$ cat config.mk
export PLATFORM = ihp-sg13g2
export DESIGN_NAME = reg_file
export DESIGN_NICKNAME = d
export VERILOG_FILES = /design/src/rtl/reg_file.sv
export SDC_FILE = /design/constraint.sdc
export NUM_CORES = 2
export LEC_CHECK = 0
export ABC_AREA = 1
export ABC_CLOCK_PERIOD_IN_PS = 17300
export BUFFER_PORTS_ARGS = -buffer_cell sg13g2_buf_2
export CAP_MARGIN = 10
export CORE_ASPECT_RATIO = 1.75
export CORE_MARGIN = 20
export CORE_UTILIZATION = 50
export DETAILED_ROUTE_END_ITERATION = 10
export PLACE_DENSITY = 0.68
export SLEW_MARGIN = 20
export SYNTH_ARGS = -nofsm -noshare
export SYNTH_HDL_FRONTEND = slang
export SYNTH_SLANG_ARGS = --single-unit
export TNS_END_PERCENT = 10
$ cat constraint.sdc
create_clock -name clk -period 17.3 [get_ports clk]
set_clock_uncertainty 0.15 [all_clocks]
set_input_delay 0.865 -clock clk [delete_from_list [all_inputs] [get_ports clk]]
set_output_delay 0.865 -clock clk [all_outputs]
set_load 0.01 [all_outputs]
$ cat src/rtl/reg_file.sv
// 32 x 32-bit RISC-V integer register file: two combinational read ports, one clocked write port, x0 hardwired to zero.
// Optional build macro REG_FILE_BYPASS_EN adds write-first forwarding from WD3 to the read ports.
module reg_file #(
   parameter int DATA_WIDTH = 32,
   parameter int ADDR_WIDTH = 5
) (
   input  logic                  clk,
   input  logic                  reset,
   input  logic                  WE3,
   input  logic [ADDR_WIDTH-1:0] A1,
   input  logic [ADDR_WIDTH-1:0] A2,
   input  logic [ADDR_WIDTH-1:0] A3,
   input  logic [DATA_WIDTH-1:0] WD3,
   output logic [DATA_WIDTH-1:0] RD1,
   output logic [DATA_WIDTH-1:0] RD2
);

   localparam int NREGS = 1 << ADDR_WIDTH;

   logic [DATA_WIDTH-1:0] regs_q [NREGS];
   logic [DATA_WIDTH-1:0] regs_d [NREGS];
   logic                  wr_hit;
   logic [DATA_WIDTH-1:0] rd1;
   logic [DATA_WIDTH-1:0] rd2;

   // A write to x0 is dropped here so entry 0 never leaves its reset value.
   assign wr_hit = WE3 && (A3 != '0);

   always_comb begin
      regs_d = regs_q;
      if (wr_hit) begin
         regs_d[A3] = WD3;
      end
      regs_d[0] = '0;
   end

   always_ff @(posedge clk or posedge reset) begin
      if (reset) begin
         for (int i = 0; i < NREGS; i++) begin
            regs_q[i] <= '0;
         end
      end else begin
         regs_q <= regs_d;
      end
   end

   always_comb begin
      rd1 = regs_q[A1];
      rd2 = regs_q[A2];
`ifdef REG_FILE_BYPASS_EN
      if (wr_hit && (A1 == A3)) begin
         rd1 = WD3;
      end
      if (wr_hit && (A2 == A3)) begin
         rd2 = WD3;
      end
`endif
      // Reset masks the outputs directly so the forwarding path cannot leak WD3.
      if (reset || (A1 == '0)) begin
         rd1 = '0;
      end
      if (reset || (A2 == '0)) begin
         rd2 = '0;
      end
   end

   assign RD1 = rd1;
   assign RD2 = rd2;

endmodule

==> flow_summary_export.csv <==
group,metric,value,unit
logic_synthesis,ys_ff_latch,992,
power_and_ir_drop,powerDensity,60.0,nW/um2
timing,drv_fanout,1,
timing,rsz0062_at_grt,"no",
clocking,root_buffer,"buf_16",
timing,finalSetupViolCount,0,
setup_path,crit_buf_inv,10,
placed_design,hpwl,251000,um
logic_synthesis,synthCells,7871,
floorplanning,start_util,0.503,
logic_synthesis,synth_fp_nets,7921,
logic_synthesis,syn_avg_cell_area,13.9,um2
clocking,clk_latency,0.42,ns
timing,fin_crit_sh,0.296,
power_and_ir_drop,power,0.00693,W
floorplanning,ioPinCount,114,
routing,wl_metal3,128000,um
logic_synthesis,synthDistinctLibCells,26,
clocking,cts_buffer_depth,4,
setup_path,path_cells,"buf_2 -> buf_1 -> buf_1 -> nor2_2 -> buf_1 -> buf_1 -> buf_1 -> buf_1 -> buf_1 -> buf_1 -> nand2_1 -> nand3_1 -> nand3_1 -> nand2_1 -> nand2_1 -> nor2b_1 -> buf_2",
routing,metal2_length,148000,um
final_layout,layout_commonest_cell,"nand2_1",
logic_synthesis,netlist_area,109000,um2
clocking,numCtsBuffers,173,
setup_path,cpMostUsedCell,"buf_1",
routing,drc_errors,0,
clocking,cts_resized,0,
power_and_ir_drop,total_leakage_power,6930,nW
routing,first_iter_violations,6511,
global_route,grt_max_degree,17,
timing,post-route-min-period,5.12,ns
floorplanning,core,218000,um2
worst_hold_path,hold_class,"flip-flop to flip-flop",
setup_path,r2r_cells,2,
power_and_ir_drop,combPwrFrac,0.118,
logic_synthesis,synthTopCellsByArea,"dfrbpq_1 (44%), nand2_1 (16%), o21ai_1 (10%)",
floorplanning,die_x,394,um
clocking,cts_sinks,992,
routing,antenna_left,0,
global_route,antenna_found_initial,4,
logic_synthesis,ys.flop_type,"dfrbpq_1",
setup_path,cp-start-kind,"primary input",
clocking,clk_pin_slew,0.02,ns
floorplanning,taps,0,
logic_synthesis,synth_top_area_share,0.444,
final_layout,largest_reg_flops,992,
final_layout,top_regs,"regs_q: 992 flops",
floorplanning,fp.dieH,659,um
outcome,violations,"max-fanout violations",
setup_path,required,16.28,ns
power_and_ir_drop,intPower,0.00544,W
setup_path,arrival,4.11,ns
global_route,overflow,0,
outcome,status,"complete, but fails checks",
final_layout,nets,8625,
placed_design,gp_congestion,0.536,
clocking,htreeDepth,5,
logic_synthesis,ys_seq_area_frac,0.444,
timing,final_hold_viol_count,0,
final_layout,most-common-layout-cells,"nand2_1 (2456), o21ai_1 (1210), buf_1 (1120), dfrbpq_1 (992), nand3_1 (604)",
worst_hold_path,min_path_cells,2,
setup_path,cp_max_fo,8,
floorplanning,rows,163,
setup_path,path_depth,17,
placed_design,io_buffers,113,
power_and_ir_drop,power_switching,0.00148,W
timing,whs,0.137,ns
timing,worst_pin_slew,0.865,ns
final_layout,area_growth,5.54,%
power_and_ir_drop,power.share.sequential,0.557,
routing,routed_wl,323000,um
power_and_ir_drop,switching_share,0.214,
clocking,cts_tree,"built",
timing,setup_slack,12.18,ns
routing,vias,61500,
clocking,hold_buffers,0,
placed_design,post_dp_cell_area,107000,um2
setup_path,crit_type,"primary input to output port",
floorplanning,die_area,259000,um2
timing,slew_violations,0,
timing,final.setup.tns,0,ns
routing,dr.pass1.iters,7,
logic_synthesis,yosysWarnings,1,
timing,relSlewSlack,0.655,
global_route,grt_pass1_vias,55500,
setup_path,crit_family,"buffers and inverters",
final_layout,final_cell_area,116000,um2
setup_path,crit_slowest_cell,"nor2b_1",
global_route,grt_use_total,0.157,
logic_synthesis,synth_top_cell_by_area,"dfrbpq_1",
final_layout,regMostFlops,"regs_q",
setup_path,end_kind,"output port",
power_and_ir_drop,ir_worst_vdd,3.13,mV
final_layout,n_antenna_cell,0,
setup_path,critical_path.max_stage_delay,0.43,ns
routing,wl_per_cell,37.7,um
final_layout,drive_gt1_frac,0.0511,
clocking,cts_post_setup_buffers_inserted,0,
routing,wl_metal4,46800,um
global_route,grt_pass1_wl,461000,um
timing,fmax,195,MHz
placed_design,pre_cts_slack,12.16,ns
power_and_ir_drop,clockPowerShare,0.325,
routing,viasPerCell,7.17,
flow_run,max_cap_violations,0,
[metal layers]
metal / GRT usage / share of wire
Metal2: 0.393 / 0.46
Metal4: 0.0322 / 0.14
Metal3: 0.223 / 0.40
Metal5: 0 / 0.0029
[final timing paths]
kind	slack (ns)	start	end
max in group asynchronous	13.96	reset	regs_q[539]
setup reg to reg	16.64	regs_q[597]	regs_q[597]
hold reg to reg	0.14	regs_q[682]	regs_q[682]
setup / recovery	12.18	A2[1]	RD2[8]
min in group asynchronous	0.67	reset	regs_q[722]
hold / removal	0.14	regs_q[682]	regs_q[682]
[power by group through the flow]
stage	Combinational (W)	Clock (W)	Sequential, W
floorplan	0.000617	0	0.00391
global placement	0.000772	0	0.00386
detailed placement	0.000795	0	0.00387
CTS	0.000801	0.00223	0.00385
global route	0.000909	0.00232	0.00389
finish	0.000817	0.00225	0.00386
[cell families (layout without fill, tap and decap cells)]
logic type | count (synthesis) | in the layout | synth area share
compound gates | 1893 | 1893 | 0.159
buf+inv | 1223 | 1929 | 0.128
flops | 992 | 992 | 0.444
simple gates | 3763 | 3763 | 0.269
[cell type report]
class,instances,area (um2)
timing repair buffer,1233,9150
inverter,519,2880
multi-input combinational,5656,46900
clock buffer,177,8030
sequential,992,48600
fill,12700,102000
[tightest hold or removal path: stages, from the launching register on]
cell	delay, ns
dfrbpq_1	0.17
nand2_1	0.04
o21ai_1	0.04
[stage by stage]
step | cells | utilization
after floorplan | 7871 | -
after global placement | 8400 | 0.494
after detailed placement | 8400 | 0.494
after CTS | 8577 | 0.531
after global routing | 8577 | 0.531
final | 8577 | 0.531
[synth_stat cells, types with 18 or more instances]
cell type,number
nand2_1,2456
o21ai_1,1210
dfrbpq_1,992
nand3_1,604
a21oi_1,566
inv_1,505
nor2_1,336
buf_4,329
buf_8,139
buf_1,113
nor2b_1,108
a22oi_1,96
buf_2,92
nor3_1,85
nand2b_1,57
nor2_2,43
nor2b_2,37
buf_16,31
nand2_2,26
a21oi_2,18
(Power assumes the default switching activity.)
